## src/rtl/uart_pkg.sv

```systemverilog
// Shared types and constants for the memory-mapped UART transmitter.
package uart_pkg;

    // Transmit serializer states
    typedef enum logic [1:0] {
        ST_IDLE  = 2'd0,
        ST_START = 2'd1,
        ST_DATA  = 2'd2,
        ST_STOP  = 2'd3
    } tx_state_e;

    // Register offsets, in 32-bit words (address_to_mem[3:2])
    localparam logic [1:0] TXDATA_OFS = 2'd0;
    localparam logic [1:0] STATUS_OFS = 2'd1;

    // STATUS bit positions
    localparam int STAT_FULL_BIT  = 0;
    localparam int STAT_EMPTY_BIT = 1;
    localparam int STAT_BUSY_BIT  = 2;
    localparam int STAT_OVF_BIT   = 3;
    localparam int STAT_CNT_LSB   = 8;
    localparam int STAT_CNT_W     = 5;

endpackage

```

## src/rtl/byte_fifo.sv

```systemverilog
// Synchronous byte FIFO with occupancy count. A push into a full FIFO is
// accepted only when a pop frees an entry in the same cycle.
module byte_fifo #(
    parameter int DEPTH = 8
) (
    input  logic                     clk,
    input  logic                     rst_n,
    input  logic                     push_i,
    input  logic [7:0]               push_data_i,
    input  logic                     pop_i,
    output logic [7:0]               pop_data_o,
    output logic                     full_o,
    output logic                     empty_o,
    output logic [$clog2(DEPTH):0]   count_o
);

    localparam int AW = $clog2(DEPTH);
    localparam int CW = AW + 1;

    logic [7:0]    mem_q [DEPTH];
    logic [AW-1:0] wptr_q, wptr_d;
    logic [AW-1:0] rptr_q, rptr_d;
    logic [CW-1:0] count_q, count_d;
    logic          do_push_s;
    logic          do_pop_s;

    assign full_o     = (count_q == CW'(DEPTH));
    assign empty_o    = (count_q == {CW{1'b0}});
    assign count_o    = count_q;
    assign pop_data_o = mem_q[rptr_q];

    // Qualify push/pop against occupancy and compute next pointers/count
    always_comb begin
        do_pop_s  = pop_i & ~empty_o;
        do_push_s = push_i & (~full_o | do_pop_s);
        wptr_d    = wptr_q;
        rptr_d    = rptr_q;
        count_d   = count_q;
        if (do_push_s) begin
            wptr_d = wptr_q + 1'b1;
        end else begin
            wptr_d = wptr_q;
        end
        if (do_pop_s) begin
            rptr_d = rptr_q + 1'b1;
        end else begin
            rptr_d = rptr_q;
        end
        case ({do_push_s, do_pop_s})
            2'b10:   count_d = count_q + 1'b1;
            2'b01:   count_d = count_q - 1'b1;
            default: count_d = count_q;
        endcase
    end

    // Storage array; contents are don't-care until written
    always_ff @(posedge clk) begin
        if (do_push_s) begin
            mem_q[wptr_q] <= push_data_i;
        end
    end

    // Pointer and count registers; reset discards all entries
    always_ff @(posedge clk or negedge rst_n) begin
        if (!rst_n) begin
            wptr_q  <= {AW{1'b0}};
            rptr_q  <= {AW{1'b0}};
            count_q <= {CW{1'b0}};
        end else begin
            wptr_q  <= wptr_d;
            rptr_q  <= rptr_d;
            count_q <= count_d;
        end
    end

endmodule

```

## src/rtl/mmio_uart_tx.sv

```systemverilog
// Memory-mapped 8N1 UART transmitter: address decode, TX FIFO, serializer
// FSM and combinational STATUS read path.
module mmio_uart_tx
    import uart_pkg::*;
#(
    parameter logic [31:0] BASE_ADDR    = 32'hFFFF_0000,
    parameter int          CLKS_PER_BIT = 16,
    parameter int          FIFO_DEPTH   = 8
) (
    input  logic        clk,
    input  logic        reset,
    input  logic        WE,
    input  logic [31:0] address_to_mem,
    input  logic [31:0] data_to_mem,
    output logic        sel,
    output logic [31:0] rd_data,
    output logic        tx
);

    localparam int                BW        = $clog2(CLKS_PER_BIT);
    localparam logic [BW-1:0]     BAUD_LAST = BW'(CLKS_PER_BIT - 1);
    localparam int                CNT_W     = $clog2(FIFO_DEPTH) + 1;

    tx_state_e          state_q, state_d;
    logic [BW-1:0]      baud_q, baud_d;
    logic [2:0]         bit_q, bit_d;
    logic [7:0]         shift_q, shift_d;
    logic               tx_q, tx_d;
    logic               ovf_q, ovf_d;

    logic [1:0]         offset_s;
    logic               push_s, pop_s, ovf_clr_s;
    logic [7:0]         fifo_data_s;
    logic               fifo_full_s, fifo_empty_s;
    logic [CNT_W-1:0]   fifo_count_s;
    logic [STAT_CNT_W-1:0] status_cnt_s;
    logic [31:0]        status_s;
    logic               unused_s;

    assign sel       = (address_to_mem[31:4] == BASE_ADDR[31:4]);
    assign offset_s  = address_to_mem[3:2];
    assign push_s    = WE & sel & (offset_s == TXDATA_OFS);
    assign ovf_clr_s = WE & sel & (offset_s == STATUS_OFS) & data_to_mem[3];
    assign tx        = tx_q;
    assign unused_s  = ^{data_to_mem[31:8], address_to_mem[1:0]};

    byte_fifo #(
        .DEPTH (FIFO_DEPTH)
    ) u_fifo (
        .clk         (clk),
        .rst_n       (reset),
        .push_i      (push_s),
        .push_data_i (data_to_mem[7:0]),
        .pop_i       (pop_s),
        .pop_data_o  (fifo_data_s),
        .full_o      (fifo_full_s),
        .empty_o     (fifo_empty_s),
        .count_o     (fifo_count_s)
    );

    // Serializer next-state: baud/bit counters restart on every state entry
    always_comb begin
        state_d = state_q;
        baud_d  = baud_q + 1'b1;
        bit_d   = bit_q;
        shift_d = shift_q;
        pop_s   = 1'b0;
        case (state_q)
            ST_IDLE: begin
                baud_d = {BW{1'b0}};
                bit_d  = 3'd0;
                if (!fifo_empty_s) begin
                    pop_s   = 1'b1;
                    shift_d = fifo_data_s;
                    state_d = ST_START;
                end else begin
                    state_d = ST_IDLE;
                end
            end
            ST_START: begin
                if (baud_q == BAUD_LAST) begin
                    baud_d  = {BW{1'b0}};
                    bit_d   = 3'd0;
                    state_d = ST_DATA;
                end else begin
                    state_d = ST_START;
                end
            end
            ST_DATA: begin
                if (baud_q == BAUD_LAST) begin
                    baud_d  = {BW{1'b0}};
                    shift_d = {1'b0, shift_q[7:1]};
                    if (bit_q == 3'd7) begin
                        bit_d   = 3'd0;
                        state_d = ST_STOP;
                    end else begin
                        bit_d   = bit_q + 3'd1;
                    end
                end else begin
                    state_d = ST_DATA;
                end
            end
            ST_STOP: begin
                if (baud_q == BAUD_LAST) begin
                    baud_d = {BW{1'b0}};
                    bit_d  = 3'd0;
                    if (!fifo_empty_s) begin
                        pop_s   = 1'b1;
                        shift_d = fifo_data_s;
                        state_d = ST_START;
                    end else begin
                        state_d = ST_IDLE;
                    end
                end else begin
                    state_d = ST_STOP;
                end
            end
            default: begin
                state_d = ST_IDLE;
                baud_d  = {BW{1'b0}};
                bit_d   = 3'd0;
            end
        endcase
    end

    // Line level for the upcoming state, registered so tx never glitches
    always_comb begin
        tx_d = 1'b1;
        case (state_d)
            ST_START: tx_d = 1'b0;
            ST_DATA:  tx_d = shift_d[0];
            default:  tx_d = 1'b1;
        endcase
    end

    // Sticky overflow: set by a dropped push, cleared by a STATUS write
    always_comb begin
        ovf_d = ovf_q;
        if (push_s && fifo_full_s && !pop_s) begin
            ovf_d = 1'b1;
        end else if (ovf_clr_s) begin
            ovf_d = 1'b0;
        end else begin
            ovf_d = ovf_q;
        end
    end

    // Serializer and status registers; reset forces the line idle
    always_ff @(posedge clk or negedge reset) begin
        if (!reset) begin
            state_q <= ST_IDLE;
            baud_q  <= {BW{1'b0}};
            bit_q   <= 3'd0;
            shift_q <= 8'd0;
            tx_q    <= 1'b1;
            ovf_q   <= 1'b0;
        end else begin
            state_q <= state_d;
            baud_q  <= baud_d;
            bit_q   <= bit_d;
            shift_q <= shift_d;
            tx_q    <= tx_d;
            ovf_q   <= ovf_d;
        end
    end

    // Combinational read path from registered state
    always_comb begin
        status_cnt_s = {STAT_CNT_W{1'b0}};
        status_cnt_s[CNT_W-1:0] = fifo_count_s;
        status_s = 32'd0;
        status_s[STAT_FULL_BIT]  = fifo_full_s;
        status_s[STAT_EMPTY_BIT] = fifo_empty_s;
        status_s[STAT_BUSY_BIT]  = (state_q != ST_IDLE);
        status_s[STAT_OVF_BIT]   = ovf_q;
        status_s[STAT_CNT_LSB +: STAT_CNT_W] = status_cnt_s;
        rd_data = 32'd0;
        if (sel) begin
            case (offset_s)
                STATUS_OFS: rd_data = status_s;
                default:    rd_data = 32'd0;
            endcase
        end else begin
            rd_data = 32'd0;
        end
    end

endmodule
```

## config.mk

```make
export PLATFORM = ihp-sg13g2
export DESIGN_NAME = mmio_uart_tx
export DESIGN_NICKNAME = d
export VERILOG_FILES = /design/src/rtl/uart_pkg.sv /design/src/rtl/byte_fifo.sv /design/src/rtl/mmio_uart_tx.sv
export SDC_FILE = /design/constraint.sdc
export NUM_CORES = 1
export LEC_CHECK = 0
export ABC_AREA = 1
export BUFFER_PORTS_ARGS = -buffer_cell sg13g2_buf_2
export CAP_MARGIN = 5
export CORE_MARGIN = 30
export CORE_UTILIZATION = 60
export CTS_BUF_LIST = sg13g2_buf_4 sg13g2_buf_8
export CTS_CLUSTER_SIZE = 8
export DETAILED_ROUTE_END_ITERATION = 16
export GPL_TIMING_DRIVEN = 0
export PLACE_DENSITY = 0.87
export SETUP_SLACK_MARGIN = 0.02
export SYNTH_ARGS = -nofsm -noshare
export SYNTH_HDL_FRONTEND = slang
export SYNTH_SLANG_ARGS = --single-unit
```

## constraint.sdc

```tcl
create_clock -name clk -period 1.75 [get_ports clk]
set_input_delay 0 -clock clk [delete_from_list [all_inputs] [get_ports clk]]
set_output_delay 0 -clock clk [all_outputs]
set_load 0.02 [all_outputs]
```

### Yosys cells after proc, flatten, opt, wreduce, memory -nomap -nowiden

Memories as Yosys holds them, arrays and structs flattened.
Index checks and enable logic that the tools add are counted.
W data, S select, Z words.

| storage, ports and cells | value |
|---|---|
| bits in writable memories | 64 |
| word-level logic and storage cells | 82 |
| bits in registers | 29 |
| memories | 1 |
| input bits | 67 |
| output and inout port bits | 34 |

Memory list:

| name | depth | bits a word | read ports | clocked after Yosys merged registers in | wr ports | RTL line | source |
|---|---|---|---|---|---|---|---|
| u_fifo.mem_q | 8 | 8 | 1 | 0 | 1 | byte_fifo.sv:20 | `logic [7:0] mem_q [DEPTH];` |

| cells by class | value |
|---|---|
| reduce and logical (&&, ||, !) cells | 14 |
| equal/unequal tests | 15 |
| add/sub/neg operators | 6 |
| muxes and demuxes | 27 |
| bitwise logic cells | 9 |

Operator list:

| kind | count |
|---|---|
| $mux W32 | 1 |
| $eq A28 B28 Y1 const B | 1 |
| $mux W8 | 3 |
| $pmux W8 S3 | 1 |
| $pmux W4 S2 | 2 |
| $mux W12 | 1 |
| $add A3 B1 Y3 const B | 3 |
| $mux W3 | 3 |
| $pmux W3 S3 | 1 |
| $add A4 B1 Y4 const B | 2 |
| $eq A2 B1 Y1 const B | 4 |
| $eq A2 B2 Y1 const B | 4 |
| $eq A4 B4 Y1 const B | 2 |
| $mux W2 | 4 |
| $pmux W2 S4 | 1 |
| $mux W1 | 7 |
| $and A1 B1 Y1 | 6 |
| $reduce_bool A2 Y1 | 3 |
| $logic_not A2 Y1 | 2 |
| $logic_not A4 Y1 | 1 |
| $mux W4 | 1 |
| $ne A2 B2 Y1 const B | 2 |
| $pmux W1 S2 | 2 |
| $sub A4 B1 Y4 const B | 1 |
| 11 further kinds | 13 |

### Logic depth before layout (Yosys ltp)

Gate-level depths: netlist (run 1).

| logic depth | value |
|---|---|
| word-level depth | 9 |
| gate-level depth with buffers | 15 |
| depth with buffers taken out | 13 |

### By module

Synthesis (run 1) repeated with hierarchy kept, for this count alone.

| second synthesis, totals | value |
|---|---|
| cell total of the unflattened synthesis | 581 |
| area total of the unflattened synthesis | 8899.3 µm² |

By module, submodules not included:

| module | times used | area an instance (µm²) | cells an instance |
|---|---|---|---|
| byte_fifo | 1 | 6419.0 | 369 |
| mmio_uart_tx | 1 | 2480.3 | 212 |

### Worst setup path after synthesis (run 1)

Ideal clock, no wire load.

| timing path | value |
|---|---|
| path kind | register to register |
| start | reg baud_q[0] |
| end | mem u_fifo.mem_q[5][0] |
| data arrival time | 1070 ps |
| stages on the path, launching flop included | 13 |
| library setup time | 127 ps |
| slack | 552 ps |
| required time | 1623 ps |
| path buffers | 2 |
| cells stage by stage | dfrbpq_1 nand2_2 nor2b_2 nand3_1 nand2_2 nand2_2 nand3_1 nand2_2 inv_2 nand4_1 buf_4 buf_8 o21ai_1 |

| between the ends | value |
|---|---|
| cells in the longest elaborated chain, start to end | 8 |

RTL lines:

| element | RTL line | source |
|---|---|---|
| from (decl) | mmio_uart_tx.sv:25 | `logic [BW-1:0] baud_q, baud_d;` |
| from (signal assigned) | mmio_uart_tx.sv:152 | `baud_q <= {BW{1'b0}};` |
| from (signal assigned) | mmio_uart_tx.sv:159 | `baud_q <= baud_d;` |
| $eq A4 B4 Y1 | mmio_uart_tx.sv:104 | `if (baud_q == BAUD_LAST) begin` |
| $mux W1 | mmio_uart_tx.sv:104 |  |
| $pmux W1 S2 | mmio_uart_tx.sv:68 | `case (state_q)` |
| $and A1 B1 Y1 | byte_fifo.sv:34 | `do_pop_s = pop_i & ~empty_o;` |
| $or A1 B1 Y1 | byte_fifo.sv:35 | `do_push_s = push_i & (~full_o \| do_pop_s);` |
| $and A1 B1 Y1 | byte_fifo.sv:35 |  |
| $mux W1 | byte_fifo.sv:58 | `if (do_push_s) begin` |
| $mux W1 (not written as such) | byte_fifo.sv:59 | `mem_q[wptr_q] <= push_data_i;` |
| to (decl) | byte_fifo.sv:20 |  |

No other way between the ends.

### Worst setup path in the final report (run 1)

| timing path | value |
|---|---|
| start | in address_to_mem[25] |
| end | reg u_fifo.wptr_q[2] |

| between the ends | value |
|---|---|
| cells in the longest elaborated chain, start to end | 4 |

RTL lines:

| element | RTL line | source |
|---|---|---|
| from (decl) | mmio_uart_tx.sv:13 | `input logic [31:0] address_to_mem,` |
| $eq A28 B28 Y1 | mmio_uart_tx.sv:40 | `assign sel = (address_to_mem[31:4] == BASE_ADDR[31:4]);` |
| $and A1 B1 Y1 (2 in a row) | mmio_uart_tx.sv:42 | `assign push_s = WE & sel & (offset_s == TXDATA_OFS);` |
| $and A1 B1 Y1 | byte_fifo.sv:35 |  |
| to (signal assigned) | byte_fifo.sv:66 | `wptr_q <= {AW{1'b0}};` |
| to (signal assigned) | byte_fifo.sv:70 | `wptr_q <= wptr_d;` |
| to (decl) | byte_fifo.sv:21 | `logic [AW-1:0] wptr_q, wptr_d;` |

No other way between the ends.
A chain may end at the register's enable or synchronous reset.

==> impl_summary.md, run 1 <==
Status
The flow ran to the end, but the final reports show violations. The checks that failed: fanout limit.

Yosys
The most frequent cell after synthesis is nand2_1. The synthesized design contains 93 register bits. For this run, the number of Yosys warnings is 1.

The commonest register cell after synthesis is dfrbpq_1. The post-synthesis cell count is 594. Yosys attributes the largest share of cell area to dfrbpq_1 51%, nand2_1 9.5%, o21ai_1 8.5%.

After synthesis, the mean cell area works out to 14.9 µm². After synthesis, the netlist uses 28 different library cells. By count the netlist is led by 116 x nand2_1, 93 x dfrbpq_1, 83 x o21ai_1. The post-synthesis instance area is 8860 µm². The largest area contributor in the synthesized netlist is dfrbpq_1.

The sequential share of the synthesized area is 51.4%. After synthesis, the largest area contributor takes up 51.4% of total cell area.

Place
The post-DP HPWL is 15.0 mm. The minimum setup slack after placement is 15.8 ps. The cell count after placement is 753. Input and output buffers added on the ports amount to 50.

Routability-driven placement finished with a final weighted congestion of 0.502.

Clocking
The clock sink count is 93. The maximum clock insertion buffer count is 2. Clock tree synthesis inserted a total of 17 buffers. Clock tree synthesis selected as its root buffer the cell buf_4.

The clock tree synthesis step divided the H-tree into 4 levels. The register clock-pin slew on the reported worst setup and hold paths is 40 ps. The insertion delay to the later sink of the worst-skew pair is 340 ps. The CTS tree is done.

Detailed routing
The wire length per cell after detailed routing is 24.8 µm. The detailed-route wire length is 19.4 mm. The remaining antenna violation count after routing is 0.

The first TritonRoute pass finished after 4 iterations. The via count is 4517. The first-iteration detailed-routing DRC count is 312.

The mean number of vias per cell is 5.77. After detailed routing, the number of remaining DRC violations is 0.

Critical path
For the worst setup path, the data arrival time is 1880 ps. In this run the worst path has a maximum fanout of 2. The type of the setup path with the least slack is in -> reg. The type of element capturing the critical path is a flop. For the worst setup path, the data required time is 1970 ps. STA classifies the critical path startpoint as a primary input.

The internal reg-to-reg setup slack is 110 ps.

Floorplanning
The initial utilization of the core area, before any placement, comes to 60.6%. The die covers 33000 µm². The number of top-level pins is 101. The well-tap cell count is 0. The cell row count is 32. Measured along the y axis, the die boundary spans 182 µm. After floorplanning, the core was sized to cover 14600 µm². The die span in x is 182 µm.

Global route
Entering global routing, the biggest net connects 17 pins. The remaining global-route overflow is 0. The first global-routing pass estimated 29.9 mm of wire. The number of antenna violations at the first check in global routing is 0. The global routing usage summed across all routing layers is 7.93%. The number of global-route vias before repair is 4299.

Worst hold path
The path class of the lowest-slack min-delay path is in -> reg.

Timing
The upper clock frequency limit is 600 MHz. The max-fanout violation count is 1. Adding up every negative setup slack in the final design gives 0 ps.

The number of failing setup endpoints in the final timing report is 0. The worst-margin pin slew is 257 ps. The final count of pins violating max slew came to 0.

The remaining max-slew budget at the tightest pin is 89.8%. The count of endpoints failing hold in the final timing report was 0. The clock arrives with 6.51 ps of skew. Setup repair after global routing left no endpoint under its margin. The clock period minus worst slack is 1670 ps. The worst path uses 95.2% of the clock period. Once routing completed, OpenROAD measured the worst setup slack at 83.6 ps.

Finish
Cells fill 73.2% of the core in the end. The count of cells in the finished layout, fillers not included, comes to 783. The diode insertion count for antenna repair is 0.

Of the cells placed in the final design, the portion with a size suffix greater than 1 is 14.4%. The area overhead of the layout relative to synthesis is 20.8%. After the last flow step, the layout net total stands at 849.

Power and ir drop
Across the VDD grid, the largest voltage drop is 4.53 mV. Dividing total power by cell area gives a power density of 393 nW/µm². The analysis attributes to cell leakage a power of 308 nW.

Run
The number of violations of the max-capacitance limit is 0.
[sequential cells by signal (all words and copies together) (netlist names)]
| register | flops |
|---|---|
| baud_q | 4 |
| bit_q | 3 |
| ovf_q | 1 |
| shift_q | 8 |
| state_q | 2 |
| tx | 1 |
| u_fifo.count_o | 4 |
| u_fifo.mem_q | 64 |
| u_fifo.rptr_q | 3 |
| u_fifo.wptr_q | 3 |
[critical path: stages]
cell and delay, ps:
dlygate4sd3_1 350, buf_2 80, nand3_1 90, dlygate4sd3_1 420, nor4_1 170, dlygate4sd3_1 420, nand3_1 70, nor2_1 100
nand2_1 80, xnor2_1 100
[layer usage]
| layer | wire (µm) | GRT usage [%] | part of all wire, % | up-vias |
|---|---|---|---|---|
| Metal3 | 7240 | 10.6 | 37 | 193 |
| Metal1 | - | - | - | 2281 |
| Metal4 | 1160 | 0.227 | 6.0 | 2 |
| Metal5 | 25 | 0 | 0.13 | - |
| Metal2 | 11000 | 22.2 | 57 | 2041 |
[cell usage in the layout, fill, tap and decap left out]
cell           instances
o21ai_1               83
dfrbpq_1              93
nor2b_1                4
nor2_2                 8
nand3b_1               6
nand2_1              115
buf_4                 14
nand2_2                6
nor4_1                 1
inv_4                  1
inv_1                 45
nor3_1                14
and2_1                 1
xnor2_1                9
tiehi                 64
dlygate4sd3_1          9
buf_2                 60
buf_8                 21
inv_2                  2
nand3_1               38
nand2b_1              28
a21o_1                 2
a22oi_1               11
buf_1                 50
nor2_1                41
nand4_1                6
nor2b_2                1
a21oi_1               26
tielo                 24
[metrics by stage]
step           instance area, µm²  total power [W]  hold WS, ps
2_1_floorplan                9490          0.00295         97.0
3_3_place_gp                 9940          0.00300          257
3_5_place_dp                10100          0.00300          276
4_1_cts                     10700          0.00420         2.24
5_1_grt                     10700          0.00430         4.39
6_report                    10700          0.00420         21.6
[layout make-up]
class	instances	area [µm²]
multi-input combinational	400	3490
clock inverter	3	16.3
clock buffer	17	392
tie	88	639
timing repair buffer	83	798
buffer	54	562
inverter	45	254
sequential	93	4560
fill	652	3930
[power breakdown]
group / switching [W] / internal, W
Clock: 0.000517 / 0.000695
Combinational: 0.0000911 / 0.0000462
Sequential: 0.00000000000260 / 0.00285
Total: 0.000608 / 0.00359
[final timing paths]
path	startpoint	end	cells past startpoint
max	address_to_mem[25]	u_fifo.wptr_q[2]	10
max reg2reg	u_fifo.rptr_q[0]	shift_q[5]	10
min in group asynchronous	reset	u_fifo.count_o[3]	2
min reg2reg	u_fifo.mem_q[0][2]	u_fifo.mem_q[0][2]	2
max in group asynchronous	reset	bit_q[1]	4
min	data_to_mem[4]	u_fifo.mem_q[2][4]	3
[repair_timing]
item                       4_1_cts  5_1_grt
setup endpoints to repair        3       37
pin swaps                        0        0
setup buffers                    0        1
hold buffers                     9        0
gates resized for setup          3       11
hold endpoints to repair        11        0
[logic make-up after synthesis]
family / count (synthesis) / share of synthesized area [%]
AND/OR/NAND/NOR: 269 / 24.9
AO/OA/AOI/OAI: 122 / 12.8
buffers and inverters: 99 / 9.21
flip-flops: 93 / 51.4
XOR/XNOR: 9 / 1.47
other: 2 / 0.164
Note: power is estimated with default switching activity, not from simulation.
==> run 2, diff against run 1 <==
CORE_UTILIZATION = 57   (was 60)
PLACE_DENSITY = 0.83   (was 0.87)
clock period = 1.6 ns   (was 1.75 ns; I/O delays follow)
==> impl_summary.md, run 2 (same netlist as run 1, synthesis figures left out) <==
Critical path
STA classifies the critical path endpoint as a flop. The cell count of the worst reg-to-reg path is 9. Of all nets on the critical path, the largest fanout is 8. By startpoint and endpoint, the worst setup path is classified as in -> reg. For the worst setup path, the data arrival time is 1740 ps. In this run the critical register-to-register path is captured at shift_q[1].

In this run the worst setup path begins at address_to_mem[24]. The data required time of the critical path is 1810 ps. The internal reg-to-reg setup slack is 130 ps. The worst register-to-register path begins at u_fifo.rptr_q[1]. STA classifies the critical path startpoint as a primary input. The capturing element of the worst setup path is ovf_q.

Detailed routing
The first-iteration detailed-routing DRC count is 326. The mean number of vias per cell is 5.70. After detailed routing, the number of remaining DRC violations is 0. The wire length per cell after detailed routing is 24.5 µm. The detailed-route wire length is 19.6 mm.

For this block, the via count after detailed routing is 4554. The length of the first detailed-routing pass in iterations is 4. The remaining antenna violation count after routing is 0.

Timing
Setup repair after global routing left no endpoint under its margin. The final count of pins violating max slew is 0. Setup violations remaining at the end of the flow were counted as 0. At the pin with the least slew margin, the transition time is 243 ps.

The largest clock skew in the final design is 2.65 ps. The remaining max-slew budget at the tightest pin is 90.3%. The final setup TNS is 0 ps.

Hold timing on the final database bottoms out at a slack of 4.92 ps. Based on the critical path, the design can be clocked at up to 657 MHz. The count of endpoints failing hold in the final timing report is 0. Counting I/O delays and the setup requirement, the final critical path takes 1520 ps. The post-route fraction of the period consumed by the critical path is 95.2%. The max-fanout violation count is 1.

Once routing completed, OpenROAD measured the worst setup slack at 76.8 ps.

Finish
The area growth from synthesis to layout is 23.4%. Once layout is done, the placed cells without fillers occupy 10900 µm². Leaving out fill and tap cells, the most frequent cell in the layout is nand2_1.

In the final layout, the registers with the most flip-flops are u_fifo.mem_q: 64 flops, shift_q: 8 flops. The top cell types in the final layout, fill and taps aside, are 114 x nand2_1, 92 x dfrbpq_1, 83 x o21ai_1, 64 x tiehi, 59 x buf_2. Ranked by flip-flop count, first place goes to u_fifo.mem_q.

The number of flip-flops in the largest register is 64. The share of layout cells above drive strength 1 is 15.5%. The filler cells instantiated in the layout total 701.

The diode insertion count for antenna repair is 0. The number of nets in the layout is 865.

Global route
The number of antenna violations at the first check in global routing is 0. The number of global-route vias before repair came to 4428. Entering global routing, the biggest net connects 17 pins.

The global routing usage summed across all routing layers is 7.76%. The first global-routing pass estimated 30.2 mm of wire. Summed over all layers, the global routing overflow is 0.

Place
The minimum setup slack after placement is -159 ps. In this run the cell area measured after placement is 10100 µm². Once detailed placement completed, the half-perimeter wirelength came to 15.4 mm.

Routability-driven placement finished with a final weighted congestion of 0.485. In this run the tool buffered the top-level ports with 50 buffer cells.

Worst hold path
The path class of the lowest-slack min-delay path is in -> reg.

Power and ir drop
The worst-case IR drop observed on VDD is 11.2 mV. For this design the ratio of total power to cell area is 420 nW/µm². The leakage power summed over all cells is 318 nW. The total chip power is 0.00459 W.

Clocking
The clock tree synthesis step divided the H-tree into 4 levels. Clock tree synthesis inserted a total of 17 buffers. The insertion delay to the later sink of the worst-skew pair is 330 ps. The CTS tree is done. The cell sitting at the root of the clock tree is a buf_4. The tree built by TritonCTS fans out to 93 sinks. The register clock-pin slew on the reported worst setup and hold paths is 40 ps.

The clock passes through at most 2 buffers.

Run
The number of violations of the max-capacitance limit is 0.

Floorplanning
After floorplanning, the core was divided into 32 placement rows. The core area is 15000 µm². 101 I/O pins were placed. The floorplan step set the die height to 185 µm. During tapcell insertion the tool placed 0 well taps. The die outline area is 34100 µm². The initial utilization of the core area, before any placement, comes to 58.9%. The die is 185 µm wide.

Status
The run finished, with violations left. The checks that failed: fanout limit.
## run 2: changes by cell type in the layout (fill, tap and decap cells not counted), moves of 2 or more
cell           before  now
buf_1              50   56
nor2_2              8   10
nor2_1             41   39
buf_4              14   20
dlygate4sd3_1       9   13
## run 2: what timing repair did
item | in CTS | in global routing
hold endpoints to repair | 27 | 0
pin swaps | 0 | 5
endpoints found under the setup margin | 43 | 63
hold buffers | 13 | 0
setup buffers | 3 | 10
gates resized for setup | 11 | 23
## run 2: how the worst min path moves through the flow
stage | start | endpoint | cells past startpoint
2_1_floorplan | reset | baud_q[0] | 0
3_3_place_gp | WE | ovf_q | 4
3_5_place_dp | WE | ovf_q | 4
4_1_cts | data_to_mem[5] | u_fifo.mem_q[0][5] | 3
5_1_grt | data_to_mem[3] | u_fifo.mem_q[5][3] | 3
6_report | data_to_mem[3] | u_fifo.mem_q[5][3] | 3
## run 2: metal layers
metal | global-route usage, % | routed length, µm | share of wire [%]
Metal2 | 21.9 | 11400 | 58
Metal3 | 10.4 | 7160 | 37
Metal4 | 0.0260 | 1020 | 5.2
Metal5 | 0 | 31 | 0.16
## run 2: metrics by stage
| step | utilization, % | std cells |
|---|---|---|
| 5_1_grt | 72.7 | 799 |
| 2_1_floorplan | - | 680 |
| 3_5_place_dp | 67.3 | 754 |
| 6_report | 72.7 | 799 |
| 4_1_cts | 71.7 | 790 |
| 3_3_place_gp | 66.1 | 730 |
## run 2: power breakdown
group	internal, W	switching [W]
Sequential	0.00312	0.00000000000285
Combinational	0.0000568	0.000100
Clock	0.000759	0.000559
Total	0.00393	0.000660
## run 2: layout make-up
cell class	count	area, µm²	share of cell area (%)
clock buffer	17	392	3.58
timing repair buffer	100	1010	9.27
tie	88	639	5.84
buffer	53	557	5.09
clock inverter	3	16.3	0.149
sequential	93	4560	41.7
multi-input combinational	400	3500	32.0
inverter	45	258	2.36
## run 2: critical path, stage by stage
cell	delay (ps)
dlygate4sd3_1	350
buf_2	80
nand2_1	50
nor2_1	90
nand2b_1	80
nor2_2	60
nand2_1	60
inv_1	70
nand3_1	130
buf_2	120
buf_4	90
o21ai_1	100
o21ai_1	70
dlygate4sd3_1	390
==> run 3, diff against run 2 <==
RECOVER_POWER = 50   (was unset)
==> impl_summary.md, run 3 (same netlist as run 1, synthesis figures left out) <==
Timing
Setup repair after global routing left no endpoint under its margin. The largest clock skew in the final design is 3.53 ps. The final count of pins violating max slew came to 0. The count of endpoints failing hold in the final timing report came to 0. The max-fanout violation count came to 1. Dividing the final minimum period by the clock period gives 95.3%.

Summed over all failing endpoints, the final setup total negative slack is 0 ps. At the pin with the least slew margin, the transition time is 258 ps. The remaining max-slew budget at the tightest pin is 89.7%.

Setup violations remaining at the end of the flow were counted as 0. For the finished layout, the period the worst path requires is 1520 ps. Derived from the worst setup path, the maximum achievable clock frequency is 656 MHz.

Critical path
The type of element capturing the critical path is a flop. For the worst setup path, the data arrival time is 1740 ps. The critical path goes through dlygate4sd3_1, buf_2, nand2_1, nor2_1, nand2b_1, nor2_2, nand2_1, inv_1, nand3_1, buf_2, buf_4, o21ai_1, o21ai_1, dlygate4sd3_1.

The reg-to-reg startpoint is baud_q[0]. The largest individual stage delay along the critical path comes from the cell dlygate4sd3_1. The largest single stage delay on the critical path is 390 ps.

The type of the setup path with the least slack is in -> reg. The number of cells on the worst reg-to-reg path is 12. The data required time of the critical path is 1810 ps. In this run the worst path has a maximum fanout of 8.

The worst register-to-register path ends at u_fifo.count_o[3]. STA classifies the critical path startpoint as a primary input. The internal reg-to-reg setup slack is 130 ps.

Global route
The first global-routing pass estimated 30.2 mm of wire. The number of antenna violations at the first check in global routing was 0. The remaining global-route overflow is 0. The global routing usage summed across all routing layers is 7.76%. The number of global-route vias before repair came to 4428. Entering global routing, the biggest net connects 17 pins.

Floorplanning
The well-tap cell count is 0. In this run the vertical extent of the chip is 185 µm. The die outline area is 34100 µm². The floorplan step set the die width to 185 µm. Once the floorplan was initialized, standard cells occupied 58.9% of the core. The core area is 15000 µm².

The cell row count is 32. The number of top-level pins is 101.

Clocking
TritonCTS created 17 clock buffers. The maximum clock insertion buffer count is 2. Clock-pin slew was measured on the worst setup and hold paths at 40 ps. The insertion delay to the later sink of the worst-skew pair is 330 ps. The CTS tree is done.

The clock sink count is 93. The H-tree generated during clock tree synthesis spans 4 levels. The root buffer cell chosen for the clock tree is buf_4.

Finish
In the final layout, the registers with the most flip-flops are u_fifo.mem_q: 64 flops, shift_q: 8 flops. The share of layout cells above drive strength 1 is 15.0%. The diode insertion count for antenna repair is 0.

The number of nets in the layout is 865. The area growth from synthesis to layout is 23.3%. In the layout the commonest cells are 114 x nand2_1, 92 x dfrbpq_1, 83 x o21ai_1, 64 x tiehi, 59 x buf_1. The layout has 705 filler cells.

Leaving out fill and tap cells, the most frequent cell in the layout is nand2_1. The register with the most flip-flops is u_fifo.mem_q. The number of flip-flops in the largest register is 64.

Status
The final reports fail on fanout limit. The flow ran to the end, but the final reports show violations.

Detailed routing
The remaining routing DRC violations is 0. The length of the first detailed-routing pass in iterations is 4. After detailed routing, the average wire length per cell comes to 24.6 µm. The detailed-route wire length is 19.6 mm.

The remaining antenna violation count after routing is 0. The mean number of vias per cell is 5.69. The first-iteration detailed-routing DRC count is 320.

The routed layout has 4544 vias.

Power and ir drop
The largest vdd supply drop is 11.2 mV. The leakage power summed over all cells is 318 nW. The areal power density over the cells is 421 nW/µm². The design draws 0.00460 W.

Place
Routability-driven placement finished with a final weighted congestion of 0.485. Once detailed placement completed, the half-perimeter wirelength came to 15.4 mm. The count of port buffers added during placement is 50.

Worst hold path
In this run the worst hold path is classified as in -> reg. The worst hold path terminates at u_fifo.mem_q[5][3]. The worst hold path cell count is 3. The worst hold path startpoint is data_to_mem[3].

Run
The tool flagged a number of max-cap violations equal to 0.
run 3: cell types whose count changed in the layout (fill, tap and decap cells not counted):
cell,previous run,this run
buf_1,56,59
nor2_2,10,9
buf_2,59,56
nor2_1,39,40
run 3: area by class of cell:
cell class	count	area [µm²]	area share [%]
Sequential cell	93	4560	41.7
Timing Repair Buffer	100	1010	9.25
Clock inverter	3	16.3	0.149
Clock buffer	17	392	3.59
Buffer	53	555	5.08
Tie cell	88	639	5.84
Multi-Input combinational cell	400	3500	32.0
Inverter	45	258	2.36
run 3: worst max-delay path by stage:
stage	start	endpoint	slack [ps]
6_report	address_to_mem[24]	ovf_q	80
5_1_grt	address_to_mem[24]	ovf_q	5
4_1_cts	baud_q[0]	u_fifo.mem_q[2][7]	20
3_5_place_dp	u_fifo.count_o[0]	u_fifo.count_o[3]	-160
3_3_place_gp	u_fifo.rptr_q[1]	shift_q[1]	40
2_1_floorplan	baud_q[0]	u_fifo.mem_q[5][0]	400
run 3: timing repair:
| action | in CTS | in global routing |
|---|---|---|
| resized for setup | 11 | 23 |
| pin swaps | 0 | 5 |
| endpoints found under the setup margin | 43 | 63 |
| gates cloned | 0 | 0 |
| endpoints found under the hold margin | 27 | 0 |
| hold buffers | 13 | 0 |
| setup buffers | 3 | 10 |
run 3: where the power goes:
group	switching (W)	internal, W
sequential	0.00000000000285	0.00312
combinational	0.000101	0.0000568
clock	0.000561	0.000759
run 3: through the flow:
step	util, %	worst slack (ps)	instances	hold WS, ps	instance area, µm²
after floorplan	-	402	680	97.0	9490
after global placement	66.1	42.7	730	258	9940
after detailed placement	67.3	-159	754	268	10100
after CTS	71.7	21.7	790	6.21	10800
after global routing	72.7	4.76	799	7.45	10900
final	72.7	75.5	799	16.7	10900
run 3: critical path: cells and delay by family:
family	cells	cell delay [ps]
buf+inv	6	1100
simple gates	6	470
compound gates	2	170
run 3: per-layer routing:
layer   wire length, µm  up-vias  global-route usage [%]
Metal3             7120      178                    10.4
Metal1                -     2318                       -
Metal5               60        -                       0
Metal4              933        8                  0.0260
Metal2            11500     2040                    21.9
